`config.mk`:
```
export PLATFORM = ihp-sg13g2
export DESIGN_NAME = dmem_access_unit_flat
export DESIGN_NICKNAME = d
export VERILOG_FILES = /design/src/rtl/dmem_access_unit_if.sv /design/src/rtl/dmem_access_unit.sv /design/src/flat_wrapper.sv
export SDC_FILE = /design/constraint.sdc
export NUM_CORES = 1
export LEC_CHECK = 0
export BUFFER_PORTS_ARGS = -buffer_cell sg13g2_buf_2
export CAP_MARGIN = 20
export CORE_MARGIN = 24
export CORE_UTILIZATION = 40
export CTS_BUF_LIST = sg13g2_buf_4
export DETAILED_ROUTE_END_ITERATION = 7
export MAX_ROUTING_LAYER = Metal4
export PLACE_DENSITY = 0.64
export SKIP_CTS_REPAIR_TIMING = 1
export SYNTH_ARGS = -nofsm -noshare
export SYNTH_HDL_FRONTEND = slang
export SYNTH_SLANG_ARGS = --single-unit
```
`constraint.sdc`:
```
create_clock -name clk -period 1.88 [get_ports clk]
set_clock_uncertainty 0.1 [all_clocks]
set_input_delay 0.094 -clock clk [delete_from_list [all_inputs] [get_ports clk]]
set_output_delay 0.094 -clock clk [all_outputs]
set_load 0.05 [all_outputs]
```
`src/rtl/dmem_access_unit_if.sv`:
```
// Request/response and memory bus bundle for dmem_access_unit.
// slave: the access unit; master: the pipeline stage plus the data memory.
interface dmem_access_unit_if #(
  parameter int WORD_LEN = 16
) ();
  logic                req;
  logic [1:0]          op;
  logic [WORD_LEN-1:0] addr;
  logic [WORD_LEN-1:0] wdata;
  logic                ready;
  logic                done;
  logic [WORD_LEN-1:0] rdata;
  logic                err;
  logic                mem_re;
  logic                mem_we;
  logic [WORD_LEN-1:0] mem_addr;
  logic [WORD_LEN-1:0] mem_wdata;
  logic [WORD_LEN-1:0] mem_rdata;

  modport slave (
    input  req, op, addr, wdata, mem_rdata,
    output ready, done, rdata, err, mem_re, mem_we, mem_addr, mem_wdata
  );

  modport master (
    output req, op, addr, wdata, mem_rdata,
    input  ready, done, rdata, err, mem_re, mem_we, mem_addr, mem_wdata
  );
endinterface

```
`src/rtl/dmem_access_unit.sv`:
```
// Load/store initiator between the MEM stage and the big-endian word memory.
// LH/LB/SH take one memory cycle; SB does read-modify-write over two cycles.
// Optional macro DMEM_MISALIGN_TRAP_EN: odd-address LH/SH are rejected with
// err/done instead of accessing the aligned word.
module dmem_access_unit #(
  parameter int WORD_LEN = 16
) (
  input  logic                  clk,
  input  logic                  rst,
  dmem_access_unit_if.slave     bus
);

  typedef enum logic [1:0] {IDLE, ACCESS, MERGE, DONE} state_t;
  typedef enum logic [1:0] {OP_LH, OP_LB, OP_SH, OP_SB} op_t;

  state_t              state_q, state_d;
  op_t                 op_q;
  logic [WORD_LEN-1:0] addr_q, wdata_q, merged_q, rdata_q;
  logic                err_q;

  logic [WORD_LEN-1:0] word_addr;
  logic [7:0]          sel_byte;
  logic [WORD_LEN-1:0] merged_d;
  logic                misalign;

  logic                ready_c, done_c, err_c, re_c, we_c;
  logic [WORD_LEN-1:0] maddr_c, mwdata_c;

  assign word_addr = {addr_q[WORD_LEN-1:1], 1'b0};

`ifdef DMEM_MISALIGN_TRAP_EN
  // Halfword ops have op[0]=0; an odd address on those is trapped.
  assign misalign = bus.addr[0] & ~bus.op[0];
`else
  assign misalign = 1'b0;
`endif

  // Byte lane selection and store-byte merge on the word read this cycle
  always_comb begin
    sel_byte = addr_q[0] ? bus.mem_rdata[7:0] : bus.mem_rdata[WORD_LEN-1 -: 8];
    merged_d = bus.mem_rdata;
    if (addr_q[0]) merged_d[7:0] = wdata_q[7:0];
    else           merged_d[WORD_LEN-1 -: 8] = wdata_q[7:0];
  end

  // State register
  always_ff @(posedge clk or negedge rst) begin
    if (!rst) state_q <= IDLE;
    else      state_q <= state_d;
  end

  // Next state and state-decoded bus outputs
  always_comb begin
    state_d  = state_q;
    ready_c  = 1'b0;
    done_c   = 1'b0;
    err_c    = 1'b0;
    re_c     = 1'b0;
    we_c     = 1'b0;
    maddr_c  = '0;
    mwdata_c = '0;
    case (state_q)
      IDLE: begin
        ready_c = 1'b1;
        if (bus.req) state_d = misalign ? DONE : ACCESS;
      end
      ACCESS: begin
        re_c    = 1'b1;
        maddr_c = word_addr;
        if (op_q == OP_SH) begin
          we_c     = 1'b1;
          mwdata_c = wdata_q;
        end
        state_d = (op_q == OP_SB) ? MERGE : DONE;
      end
      MERGE: begin
        we_c     = 1'b1;
        maddr_c  = word_addr;
        mwdata_c = merged_q;
        state_d  = DONE;
      end
      DONE: begin
        done_c  = 1'b1;
        err_c   = err_q;
        state_d = IDLE;
      end
      default: state_d = IDLE;
    endcase
  end

  // Request capture, load result and merged store word
  always_ff @(posedge clk or negedge rst) begin
    if (!rst) begin
      op_q     <= OP_LH;
      addr_q   <= '0;
      wdata_q  <= '0;
      merged_q <= '0;
      rdata_q  <= '0;
      err_q    <= 1'b0;
    end else begin
      case (state_q)
        IDLE: begin
          if (bus.req) begin
            op_q    <= op_t'(bus.op);
            addr_q  <= bus.addr;
            wdata_q <= bus.wdata;
            err_q   <= misalign;
          end
        end
        ACCESS: begin
          case (op_q)
            OP_LH:   rdata_q  <= bus.mem_rdata;
            OP_LB:   rdata_q  <= {{(WORD_LEN-8){sel_byte[7]}}, sel_byte};
            OP_SB:   merged_q <= merged_d;
            default: ;
          endcase
        end
        DONE:    err_q <= 1'b0;
        default: ;
      endcase
    end
  end

  assign bus.ready     = ready_c;
  assign bus.done      = done_c;
  assign bus.err       = err_c;
  assign bus.rdata     = rdata_q;
  assign bus.mem_re    = re_c;
  assign bus.mem_we    = we_c;
  assign bus.mem_addr  = maddr_c;
  assign bus.mem_wdata = mwdata_c;

endmodule

```
`src/flat_wrapper.sv`:
```
// flat-port wrapper written by rule: the top's interface ports become plain ports
module dmem_access_unit_flat 
#(
  parameter int WORD_LEN = 16
)
  (clk, rst, bus_req, bus_op, bus_addr, bus_wdata, bus_mem_rdata, bus_ready, bus_done, bus_rdata, bus_err, bus_mem_re, bus_mem_we, bus_mem_addr, bus_mem_wdata);
  dmem_access_unit_if #(.WORD_LEN(WORD_LEN)) bus_i ();
  input  logic clk;
  input  logic rst;
  input wire logic [$bits(bus_i.req)-1:0] bus_req;
  input wire logic [$bits(bus_i.op)-1:0] bus_op;
  input wire logic [$bits(bus_i.addr)-1:0] bus_addr;
  input wire logic [$bits(bus_i.wdata)-1:0] bus_wdata;
  input wire logic [$bits(bus_i.mem_rdata)-1:0] bus_mem_rdata;
  output wire logic [$bits(bus_i.ready)-1:0] bus_ready;
  output wire logic [$bits(bus_i.done)-1:0] bus_done;
  output wire logic [$bits(bus_i.rdata)-1:0] bus_rdata;
  output wire logic [$bits(bus_i.err)-1:0] bus_err;
  output wire logic [$bits(bus_i.mem_re)-1:0] bus_mem_re;
  output wire logic [$bits(bus_i.mem_we)-1:0] bus_mem_we;
  output wire logic [$bits(bus_i.mem_addr)-1:0] bus_mem_addr;
  output wire logic [$bits(bus_i.mem_wdata)-1:0] bus_mem_wdata;
  assign bus_i.req = bus_req;
  assign bus_i.op = bus_op;
  assign bus_i.addr = bus_addr;
  assign bus_i.wdata = bus_wdata;
  assign bus_i.mem_rdata = bus_mem_rdata;
  assign bus_ready = bus_i.ready;
  assign bus_done = bus_i.done;
  assign bus_rdata = bus_i.rdata;
  assign bus_err = bus_i.err;
  assign bus_mem_re = bus_i.mem_re;
  assign bus_mem_we = bus_i.mem_we;
  assign bus_mem_addr = bus_i.mem_addr;
  assign bus_mem_wdata = bus_i.mem_wdata;
  dmem_access_unit #(.WORD_LEN(WORD_LEN)) u_core (.clk(clk), .rst(rst), .bus(bus_i));
endmodule
```
-- Yosys cells after proc, flatten, opt, wreduce, memory -nomap -nowiden
Index checks and enable logic that the tools add are counted.
- bits in registers: 69
- input bits: 53
- output and inout bits: 53
- logic and storage cells: 41
- equal/unequal tests: 7
- muxes and demuxes: 18
- reductions and logical operators: 9
- operators by type and width (kind ; count):
    $pmux W16 S2 ; 2
    $mux W16 ; 2
    $mux W8 ; 3
    $eq A2 B2 Y1 const B ; 4
    $pmux W2 S4 ; 1
    $reduce_and A2 Y1 ; 4
    $mux W1 ; 7
    $eq A2 B1 Y1 const B ; 2
    $logic_not A2 Y1 ; 2
    $pmux W1 S2 ; 2
    $reduce_bool A2 Y1 ; 2
    $mux W2 ; 1
    $ne A2 B2 Y1 const B ; 1
    $reduce_or A2 Y1 ; 1

-- Longest topological paths before layout
Gate-level depths: netlist (run 1).
- depth after elaboration: 3
- mapped depth: 6
- mapped depth without buffers: 4

-- Least setup slack after synthesis (run 1)
OpenSTA, ideal clock, no wires.
- path type: register to output
- from: register u_core.state_q[0]
- to: output bus_mem_wdata[10]
- arrival time: 1078 ps
- required time: 1686 ps
- path slack: 608 ps
- cell stages (with the launch flop): 6
- buffers on the path: 2
- cell sequence: dfrbpq_1 -> nor2b_2 -> and3_1 -> buf_8 -> buf_16 -> a21o_1
- longest elaborated chain between the ends: 2
- elaborated cells between the ends (all ways): 3
- those cells by class: 2 x eq/ne; 1 x mux
- RTL lines (what ; RTL line ; RTL):
    start: declaration ; dmem_access_unit.sv:16 ; state_t state_q, state_d;
    start signal: assignment ; dmem_access_unit.sv:49 ; else state_q <= state_d;
    $eq A2 B2 Y1 or $eq A2 B1 Y1 (tied branches) ; dmem_access_unit.sv:62 ; case (state_q)
    $pmux W16 S2 * ; dmem_access_unit.sv:62 ;
    end: declaration ; flat_wrapper.sv:22 ; output wire logic [$bits(bus_i.mem_wdata)-1:0] bus_mem_wdata;
Every way passes the cells marked *; elsewhere a longest branch is shown, timed or not.

-- Worst setup path in the final report (run 1)
- from: register u_core.state_q[0]
- to: register u_core.rdata_q[5], in the netlist u_core.bus.rdata[5]
- longest elaborated chain between the ends: 2
- RTL lines (what ; RTL line ; RTL):
    $eq A2 B1 Y1 ; dmem_access_unit.sv:101 ; case (state_q)
    $reduce_and A2 Y1 (no line) ; -- ;
    end signal: assignment ; dmem_access_unit.sv:112 ; OP_LH: rdata_q <= bus.mem_rdata;
    end signal: assignment ; dmem_access_unit.sv:113 ; OP_LB: rdata_q <= {{(WORD_LEN-8){sel_byte[7]}}, sel_byte};
    end: declaration ; dmem_access_unit.sv:18 ; logic [WORD_LEN-1:0] addr_q, wdata_q, merged_q, rdata_q;
No other way between the ends.
A chain may end at the register's enable or synchronous reset.

==> impl_results.md, run 1 <==
* Outcome: finished with violations
* Failing checks: max-fanout violations
* Max Fclk at 590 MHz
* WL Metal3 at 6210 um
* Crit path DAT at 1.76 ns
* P&R area growth vs syn at 34.9%
* Nets at 560
* Vias in the first global route at 2753
* Post-synthesis simple-gate area fraction at 12.1%
* GRT Util Overall at 8.32%
* Max incr delay on CP at 0.40 ns
* RSZ-0062 raised after global routing: no
* Share of layout cells above drive strength 1 at between 20% and 30%
* Grt ovf at 0
* Post-route antenna net violation count at 0
* Mapped Cells at 311
* Routed wire per std cell at approximately 26 um
* Final core occ at 57.0%
* Yosys reg bits at 68
* Max_slew headroom at 90.8%
* Initial antenna violation count at 0
* Post-synthesis mux area share at 10.4%
* Data required, critical path at 1.95 ns
* WL Metal2 at about 7100 um
* IO buf count at 103
* Number of vias per cell at between 5 and 6
* Routed Metal4 length at 162 um
* Hold Crit Class: input pin to asynchronous set/reset pin
* Crit path kind: flip-flop to flip-flop
* Detailed Route WL at 13500 um
* Yosys warnings at 1
* CP endpoint kind: flip-flop
* Max H-tree Level at 4
* Number of CTS-inserted buffers at 17
* Max-fanout violation count at 1
* Worst-Skew Late Latency at between 0.2 and 0.3 ns
* CTS tree: built
* Root buffer cell: buf_4
* Pin count of the biggest net entering global routing at 17
* Register area share after synthesis at 54.7%
* Drt first pass iters at 4
* Max-cap violations at 0
* CP cell instances: nor2b_2, nand2b_1, buf_2, buf_1, a21oi_1, a22oi_1, dlygate4sd3_1
* Crit path time final at around 1.7 ns
* Fillers at 796
* Worst Tran Pin Value at 0.232 ns
* Largest family of logic cells by synthesized area: compound AO/OA/AOI/OAI gates
* Die area at 29400 um2
* CP Launch Type: flip-flop
* CP max-delay cell: dlygate4sd3_1
* I/O pins at between 100 and 150
* Post-route setup TNS at 0 ns
* Xor/xnor share of the synthesized area at 0%
* Clock slew at reported path FFs at around 0.04 ns
* Tapcells inserted at 0
* Initial drt markers at roughly 120
* Leakage at around 0.45 uW
* Final Cycle Share at 90.2%
* First-pass GRT wire length at roughly 19000 um
* Compound-Gate Fraction of Synth Area at 15.0%
* Power Density at 854 nW/um2
* Post-Syn Area at 6090 um2
* CTS Sinks at 68
* Register area at 3330 um2
* Final setup viols at 0
* VDD IR max at 9290 uV
* RePlAce Congestion at 0.665
* Std cell rows at 31
* ANT cells at 0
* Footprint of the multi-input gates at approximately 2300 um2
* DR vias at 2729
* Dpl hpwl at ~11000 um
* Final slew viol count at 0
* # DRC at 0
* CORE AREA at roughly 14000 um2
* Final Hold Viols at 0
* Clock buffer depth at 2
* Post-synthesis area per instance at 19.6 um2
* Die width at 171 um
* Initial core utilization at ~42%
* Distinct cells, synth at 22
* Chip Height at 171 um
* Worst-path maximum fanout at 8
[kinds of logic after synthesis]
family	after synthesis
and+or+nand+nor	84
AOI/OAI and AO/OA	82
DFF	68
muxes	35
buffers and inverters	41
other	1
[layout make-up]
| class | count | share of cell area, % |
|---|---|---|
| Clock inverter | 12 | 0.796 |
| Multi-Input combinational cell | 201 | 27.8 |
| Timing Repair Buffer | 199 | 26.4 |
| Sequential cell | 68 | 40.6 |
| Clock buffer | 17 | 3.01 |
| Inverter | 18 | 1.19 |
| Tie cell | 2 | 0.177 |
[critical path: cells and delay by family (launching register included)]
| kind | cells | cell delay [ns] |
|---|---|---|
| buf+inv | 3 | 0.72 |
| flops | 1 | 0.24 |
| simple gates | 2 | 0.36 |
| compound gates | 2 | 0.16 |
[stage by stage]
| step | cells | power (uW) | worst slack [ns] | hold WS [ns] | cell area [um2] |
|---|---|---|---|---|---|
| 3_5_place_dp | 430 | 6180 | 0.546 | 0.174 | 6950 |
| 2_1_floorplan | 312 | 5450 | 0.608 | 0.0910 | 6090 |
| 5_1_grt | 517 | 7410 | 0.0500 | 0.0515 | 8210 |
| 4_1_cts | 459 | 6880 | 0.227 | -0.127 | 7260 |
| 3_3_place_gp | 430 | 6140 | 0.581 | 0.172 | 6950 |
| 6_report | 517 | 7010 | 0.185 | 0.0605 | 8210 |
[worst paths after layout]
check	to	slack, ns	depth (start not counted)	startpoint
worst max register to register	u_core.bus.rdata[5]	0.18	7	u_core.state_q[0]
min in group clk	u_core.bus.rdata[8]	0.20	2	u_core.bus.rdata[8]
worst min register to register	u_core.bus.rdata[8]	0.20	2	u_core.bus.rdata[8]
worst min-delay path	u_core.addr_q[15]	0.06	2	rst
worst max-delay path	u_core.bus.rdata[5]	0.18	7	u_core.state_q[0]
max in group asynchronous	u_core.wdata_q[11]	1.22	4	rst
[registers in the layout (all words and copies together) (netlist names)]
name,count
u_core.merged_q,16
u_core.addr_q,16
u_core.bus.rdata,16
u_core.wdata_q,16
u_core.op_q,2
u_core.state_q,2
[Yosys cell counts, drive strengths merged]
master  instances  share of area [%]
and3            2               0.42
or2             2               0.30
nand2b          2               0.30
tielo           1               0.12
a21o           17                3.5
nor2b          20                3.2
dfrbpq         68                 55
mux2           35                 10
inv            18                1.6
a22oi          17                3.0
a21oi          48                8.4
and2           32                4.8
nand2           9                1.1
nor2           17                2.1
buf            23                6.0
[metal layers]
layer	share of wire, %	global-route usage [%]
Metal2	53	14.3
Metal3	46	10.1
Metal4	1.2	0.0617
Metal5	0	-
[power breakdown]
group	switching (uW)	total, uW	internal (uW)
clock network	350	698	348
logic	1860	3110	1250
registers	277	3200	2920
total	2490	7010	4520
[cells in the final DEF (no fill, tap or decap)]
cell type      synthesis  layout
a21o_1                17      17
a21oi_1               34      34
a21oi_2               14      14
a22oi_1               17      17
and2_1                32      32
and3_1                 2       2
buf_1                  6      32
buf_2                  2     109
buf_4                  8      17
dfrbpq_1              68      68
dlygate4sd3_1          0      58
inv_1                 18      30
mux2_1                35      35
nand2_1                9       9
nand2b_1               2       2
nor2_1                16      16
nor2_2                 1       1
nor2b_1               17      17
nor2b_2                3       3
or2_1                  2       2
tielo                  1       2
Power figures use the tool's default switching activity.
==> run 2, diff against run 1 <==
- PLACE_DENSITY: 0.64 -> 0.63
==> run 2 against run 1 <==
Compared with the run above:
- the run still ends with max-fanout violations unresolved
- register-to-register slack lost 0.04 ns
- die area is the same
- worst setup slack lost 0.043 ns
- routed wire length grew 2.7%
- hold slack gained 0.14 ns
- sequential share of layout area grew 0.054 points
- maximum frequency shrank 2.5%
- combinational power is essentially flat
- highest routed layer unchanged
==> impl_results.md, run 2 (synthesis results as in run 1) <==
* Fin Hold WS at 0.201 ns (+0.141 ns)
* Sw frac at 35.9% (+0.39 points)
* Data required, critical path at 1.95 ns (about the same)
* Final Hold Viols at 0 (unchanged)
* VDD IR max at 8580 uV (-7.7%)
* Fillers at 783 (-1.6%)
* Share of layout cells above drive strength 1 at 26.8% (-1.0 points)
* CP cell instances: nor2b_2, nand2b_1, buf_1, buf_1, a21oi_1, a22oi_1, dlygate4sd3_1
* CP endpoint kind: flip-flop
* Outcome: finished with violations
* Worst Hold Launch: u_core.bus.rdata[10]
* Std cell rows at 31 (unchanged)
* CP top delay family: buffers and inverters
* Post-route antenna net violation count at 0 (unchanged)
* Worst-Skew Late Latency at 0.29 ns (about the same)
* Nets at 561 (+0.18%)
* Worst-case reg-to-reg path depth at 7 (unchanged)
* # DRC at 0 (unchanged)
* Hold Crit Class: flip-flop to flip-flop
* Design Power at 6990 uW (-0.21%)
* Initial antenna violation count at 0 (unchanged)
* Chip Height at 171 um (unchanged)
* Max Fclk at 575 MHz (-2.5%)
* Vias in the first global route at 2854 (+3.7%)
* DR vias at 2847 (+4.3%)
* Detailed Route WL at 13900 um (+2.7%)
* Register area at 3330 um2 (unchanged)
* Routed wire per std cell at 26.8 um (+2.5%)
* Max_slew headroom at 90.4% (-0.38 points)
* Beginning of the worst register-to-register path: u_core.state_q[0]
* Crit path kind: flip-flop to flip-flop
* Max incr delay on CP at 0.39 ns (about the same)
* Root buffer cell: buf_4
* R2r endpoint: u_core.bus.rdata[6]
* Max H-tree Level at 4 (unchanged)
* Pin count of the biggest net entering global routing at 17 (unchanged)
* Clock network power share at 9.9% (about the same)
* Failing checks: max-fanout violations
* Max-cap violations at 0 (unchanged)
* Initial core utilization at 42.3% (unchanged)
* Footprint of the multi-input gates at 2280 um2 (unchanged)
* GRT Util Overall at 8.66% (+0.34 points)
* Tapcells inserted at 0 (unchanged)
* Final slew viol count at 0 (unchanged)
* CP Launch Type: flip-flop
* Buf/Inv on CP at 3 (unchanged)
* Hold Path Depth at 2
* RePlAce Congestion at 0.653 (-1.8%)
* Worst-path maximum fanout at 8 (unchanged)
* Post-route setup TNS at 0 ns (unchanged)
* Pint at 4480 uW (-0.81%)
* CTS tree: built
* Most frequent CP cell: buf_1
* CTS Sinks at 68 (unchanged)
* Power share of the combinational group at 44.3% (about the same)
* CP max-delay cell: dlygate4sd3_1
* Finished Layout Cells at 518 (+0.19%)
* Worst Tran Pin Value at 0.241 ns (+0.00954 ns)
* Crit path time final at 1.74 ns (+0.0431 ns)
* CORE AREA at 14400 um2 (unchanged)
* Final setup viols at 0 (unchanged)
* Crit path DAT at 1.81 ns (+0.05 ns)
* Leakage at 0.449 uW (+0.76%)
* Commonest non-fill, non-tap cells in the layout: 104 x buf_2, 68 x dfrbpq_1, 57 x dlygate4sd3_1
* Number of vias per cell at 5.50 (+4.1%)
* Die width at 171 um (unchanged)
* Clock buffer depth at 2 (unchanged)
* P&R area growth vs syn at 34.7%
* Power Density at 853 nW/um2 (about the same)
* Drt first pass iters at 4 (unchanged)
* Grt ovf at 0 (unchanged)
* Max-fanout violation count at 1 (unchanged)
* Post-Place Cells at 432 (+0.47%)
* Reg2reg setup slack at 0.14 ns (-0.04 ns)
* Most common cell after layout, fill and taps aside: buf_2
* First-pass GRT wire length at 19800 um (+4.7%)
* Number of CTS-inserted buffers at 17 (unchanged)
* Clock slew at reported path FFs at 0.04 ns (about the same)
* Sequential Power Share at 45.8% (+0.2 points)
* I/O pins at 106 (unchanged)
* IO buf count at 103 (unchanged)
* Die area at 29400 um2 (unchanged)
* ANT cells at 0 (unchanged)
* Final Cycle Share at 92.5% (+2.3 points)
* Sw power at 2510 uW (+0.87%)
* Initial drt markers at 109 (-6.8%)
* Hold endpoint: u_core.bus.rdata[10]
* Final core occ at 56.9% (-0.076 points)
* Dpl hpwl at 10600 um (+1.1%)
==> run 2: power by group through the flow <==
| stage | combinational (uW) | sequential [uW] | clock (uW) |
|---|---|---|---|
| after floorplan | 2060 | 3400 | 0 |
| after global placement | 2930 | 3210 | 0 |
| final | 3100 | 3200 | 694 |
| after detailed placement | 2950 | 3220 | 0 |
| after CTS | 2960 | 3210 | 714 |
| after global routing | 3350 | 3270 | 779 |
==> run 2: worst max path at each step <==
stage               cells after the start         startpoint  slack [ns]             endpoint
finish                                  7  u_core.state_q[0]        0.14  u_core.bus.rdata[6]
CTS                                     5  u_core.state_q[0]        0.22     bus_mem_wdata[6]
global placement                        6  u_core.state_q[1]        0.59     bus_mem_wdata[6]
floorplan                               5  u_core.state_q[0]        0.61    bus_mem_wdata[10]
global route                            7  u_core.state_q[0]      -0.009  u_core.bus.rdata[6]
detailed placement                      5  u_core.state_q[0]        0.55     bus_mem_wdata[6]
==> run 2: worst register-to-register path, stage delays in order, from the launching register on <==
cell and delay [ns]:
dfrbpq_1 0.24, nor2b_2 0.17, nand2b_1 0.22, buf_1 0.19, buf_1 0.17, a21oi_1 0.10
a22oi_1 0.06, dlygate4sd3_1 0.39
==> run 2: per-stage QoR <==
step	area (um2)	setup slack [ns]
floorplan	6090	0.608
global placement	6950	0.588
detailed placement	6950	0.546
CTS	7270	0.225
global route	8200	-0.00944
finish	8200	0.142
==> run 2: cell type report <==
class	count	share of cell area [%]
clock inverter	12	0.797
sequential	68	40.6
timing repair buffer	200	26.3
inverter	18	1.20
clock buffer	17	3.01
tie	2	0.177
multi-input combinational	201	27.9
==> run 2: per-layer routing <==
metal	wire (um)	GRT usage [%]
Metal2	7230	14.7
Metal3	6560	10.7
Metal4	95	0
Metal5	0	-
==> run 3, diff against run 2 <==
- ABC_AREA: unset -> 1
- BUFFER_PORTS_ARGS: -buffer_cell sg13g2_buf_2 -> unset
- DONT_BUFFER_PORTS: unset -> 1
- PLACE_DENSITY: 0.63 -> 0.55
==> run 3 against run 2 <==
Compared with the run above:
- the flow still finishes with violations (max-fanout violations)
- critical path depth fell by 1
- die area rose by 0.49%
- clock power rose by 2%
- non-clock buffer count fell by 78
- via count rose by 1.3%
- design area fell by 7.2%
- combinational power fell by 24%
- area after synthesis rose by 0.69%
- final cell count rose by 0.39%
- register-to-register slack improved by 0.30 ns
- largest power group unchanged
- highest routed layer unchanged
==> impl_results.md, run 3 <==
* Max incr delay on CP at 0.25 ns (-0.14 ns)
* Clock slew at reported path FFs at 0.04 ns (about the same)
* Clock buffer depth at 2 (unchanged)
* Max-fanout violation count at 2 (+1)
* Number of CTS-inserted buffers at 17 (unchanged)
* Post-Syn Area at 6130 um2 (+0.69%)
* Routed wire per std cell at 26.3 um (-2.0%)
* CORE AREA at 14900 um2 (+3.6%)
* Distinct cells, synth at 20 (-9.1%)
* Post-synthesis area per instance at 15.6 um2 (-20%)
* Worst-path maximum fanout at 8 (unchanged)
* Nets at 563 (+0.36%)
* Post-Place Cells at 433 (+0.23%)
* Post-route antenna net violation count at 0 (unchanged)
* DR vias at 2884 (+1.3%)
* Post-route setup TNS at 0 ns (unchanged)
* CTS tree: built
* RSZ-0062 raised after global routing: no
* Outcome: finished with violations
* Worst Tran Pin Value at 0.313 ns (+0.0717 ns)
* ANT cells at 0 (unchanged)
* Data required, critical path at 1.69 ns (-0.26 ns)
* Fillers at 883 (+13%)
* Max_slew headroom at 87.5% (-2.9 points)
* Design Power at 6540 uW (-6.6%)
* RePlAce Congestion at 0.634 (-3.0%)
* Max-cap violations at 0 (unchanged)
* Std cell rows at 32 (+3.2%)
* Root buffer cell: buf_4
* Mapped Cells at 392 (+26%)
* Max Fclk at 613 MHz (+6.5%)
* P&R area growth vs syn at 24.2%
* VDD IR max at 8190 uV (-4.5%)
* Most frequent CP cell: buf_1
* Finished Layout Cells at 520 (+0.39%)
* Detailed Route WL at 13700 um (-1.7%)
* Most common cell after layout, fill and taps aside: nand2_1
* Final Hold Viols at 0 (unchanged)
* Crit path kind: flip-flop to primary output
* Most frequent cell after synthesis: nand2_1
* Crit path time final at 1.63 ns (-0.107 ns)
* CP cell instances: nor2b_2, nor2_2, buf_1, buf_1, nor2b_1, buf_1
* Vias in the first global route at 2867 (+0.46%)
* Max H-tree Level at 4 (unchanged)
* Pin count of the biggest net entering global routing at 69 (+52)
* Final setup viols at 0 (unchanged)
* CP Launch Type: flip-flop
* Number of vias per cell at 5.55 (+0.91%)
* Chip Height at 172 um (+0.25%)
* Tapcells inserted at 0 (unchanged)
* Register area share after synthesis at 54.4% (-0.38 points)
* Synth top area cells: dfrbpq_1 54%, nand2_1 8.6%, o21ai_1 7.3%
* IO buf count at 0 (-100%)
* Synth top area share at 54.4% (-0.38 points)
* Dpl hpwl at 10500 um (-1.2%)
* First-pass GRT wire length at 19900 um (+0.65%)
* Hold Crit Class: input pin to flip-flop
* Worst Slack Setup Final at 0.248 ns (+0.107 ns)
* Worst-Skew Late Latency at 0.28 ns (about the same)
* Die area at 29500 um2 (+0.49%)
* I/O pins at 106 (unchanged)
* Synth area leader: dfrbpq_1
* CP max-delay cell: dfrbpq_1
* Crit path DAT at 1.44 ns (-0.37 ns)
* Post-synth top cells: 73 x nand2_1, 68 x dfrbpq_1, 51 x inv_1
* CP top delay family: buffers and inverters
* Final slew viol count at 0 (unchanged)
* # DRC at 0 (unchanged)
* Final Cycle Share at 86.8% (-5.7 points)
* Top_reg_cell synth: dfrbpq_1
* Share of layout cells above drive strength 1 at 8.85% (-18 points)
* Initial antenna violation count at 0 (unchanged)
* Reg2reg setup slack at 0.44 ns (+0.30 ns)
* Initial core utilization at 41.1% (-1.2 points)
* Footprint of the multi-input gates at 2190 um2 (-4.2%)
* CP endpoint kind: primary output
* Drt first pass iters at 4 (unchanged)
* Register area at 3330 um2 (unchanged)
* Yosys reg bits at 68 (unchanged)
* Post-place setup slack at 0.405 ns (-0.142 ns)
* Failing checks: max-fanout violations
* GRT Util Overall at 8.62% (-0.035 points)
* Power Density at 859 nW/um2 (+0.68%)
* Buf/Inv on CP at 3 (unchanged)
* Initial drt markers at 126 (+16%)
* CTS Sinks at 68 (unchanged)
* Grt ovf at 0 (unchanged)
* Yosys warnings at 1 (unchanged)
* Commonest non-fill, non-tap cells in the layout: 73 x nand2_1, 68 x dfrbpq_1, 63 x inv_1
* Leakage at 0.501 uW (+12%)
* Die width at 172 um (+0.25%)
## run 3: changes by cell type after synthesis, sizes merged, moves of 2 or more
cell and delta:
mux2 -20, a21o -17, o21ai +49, or2 -2, nand3 +16, a22oi -17, and3 -2, nand2 +66
nor2b -4, inv +37, and2 -32, nor2 +15, a21oi -10
## run 3: cell families (layout without fill, tap and decap cells)
group,after synthesis,count (layout),synth area share (%)
multiplexers,15,15,4.44
AND/OR/NAND/NOR,142,142,18.3
other,1,2,0.118
buffers and inverters,79,206,9.86
AO/OA/AOI/OAI,87,87,12.9
flip-flops,68,68,54.4
## run 3: worst paths after layout
kind,start,end,cells past startpoint
worst max-delay path,u_core.state_q[1],bus_mem_addr[1],6
max in group asynchronous,rst,u_core.addr_q[1],2
worst min-delay path,bus_wdata[15],u_core.wdata_q[15],3
min in group asynchronous,rst,u_core.bus.rdata[13],2
worst max register to register,u_core.state_q[0],u_core.bus.rdata[8],7
worst min register to register,u_core.wdata_q[15],u_core.wdata_q[15],2
## run 3: per-layer routing
metal	vias up	wire length, um	global-route usage [%]
Metal5	-	0	-
Metal4	0	208	0.201
Metal3	33	6320	10.4
Metal2	1318	7130	14.8
Metal1	1533	-	-
## run 3: report_power, final
part	total (uW)	internal (uW)	switching, uW
logic	2370	807	1560
clock network	706	348	358
registers	3460	2920	536
## run 3: per-stage QoR
step	hold WS (ns)	utilization [%]	instance area (um2)
final	0.192	51.0	7610
after CTS	-0.201	44.6	6650
after global routing	0.166	51.0	7610
after floorplan	0.0910	-	6130
after detailed placement	0.104	42.5	6340
after global placement	0.103	42.5	6340
## run 3: layout make-up
| cell class | count | area share (%) |
|---|---|---|
| Inverter | 55 | 4.13 |
| Tie cell | 2 | 0.191 |
| Timing Repair Buffer | 122 | 19.0 |
| Clock inverter | 12 | 0.859 |
| Sequential cell | 68 | 43.8 |
| Multi-Input combinational cell | 244 | 28.8 |
| Clock buffer | 17 | 3.24 |
## run 3: worst reg2reg max path: cells and delay by family (launching register included)
| kind | cells | stage delay (ns) |
|---|---|---|
| AOI/OAI and AO/OA | 2 | 0.16 |
| buffers and inverters | 3 | 0.58 |
| DFF | 1 | 0.27 |
| and+or+nand+nor | 2 | 0.22 |
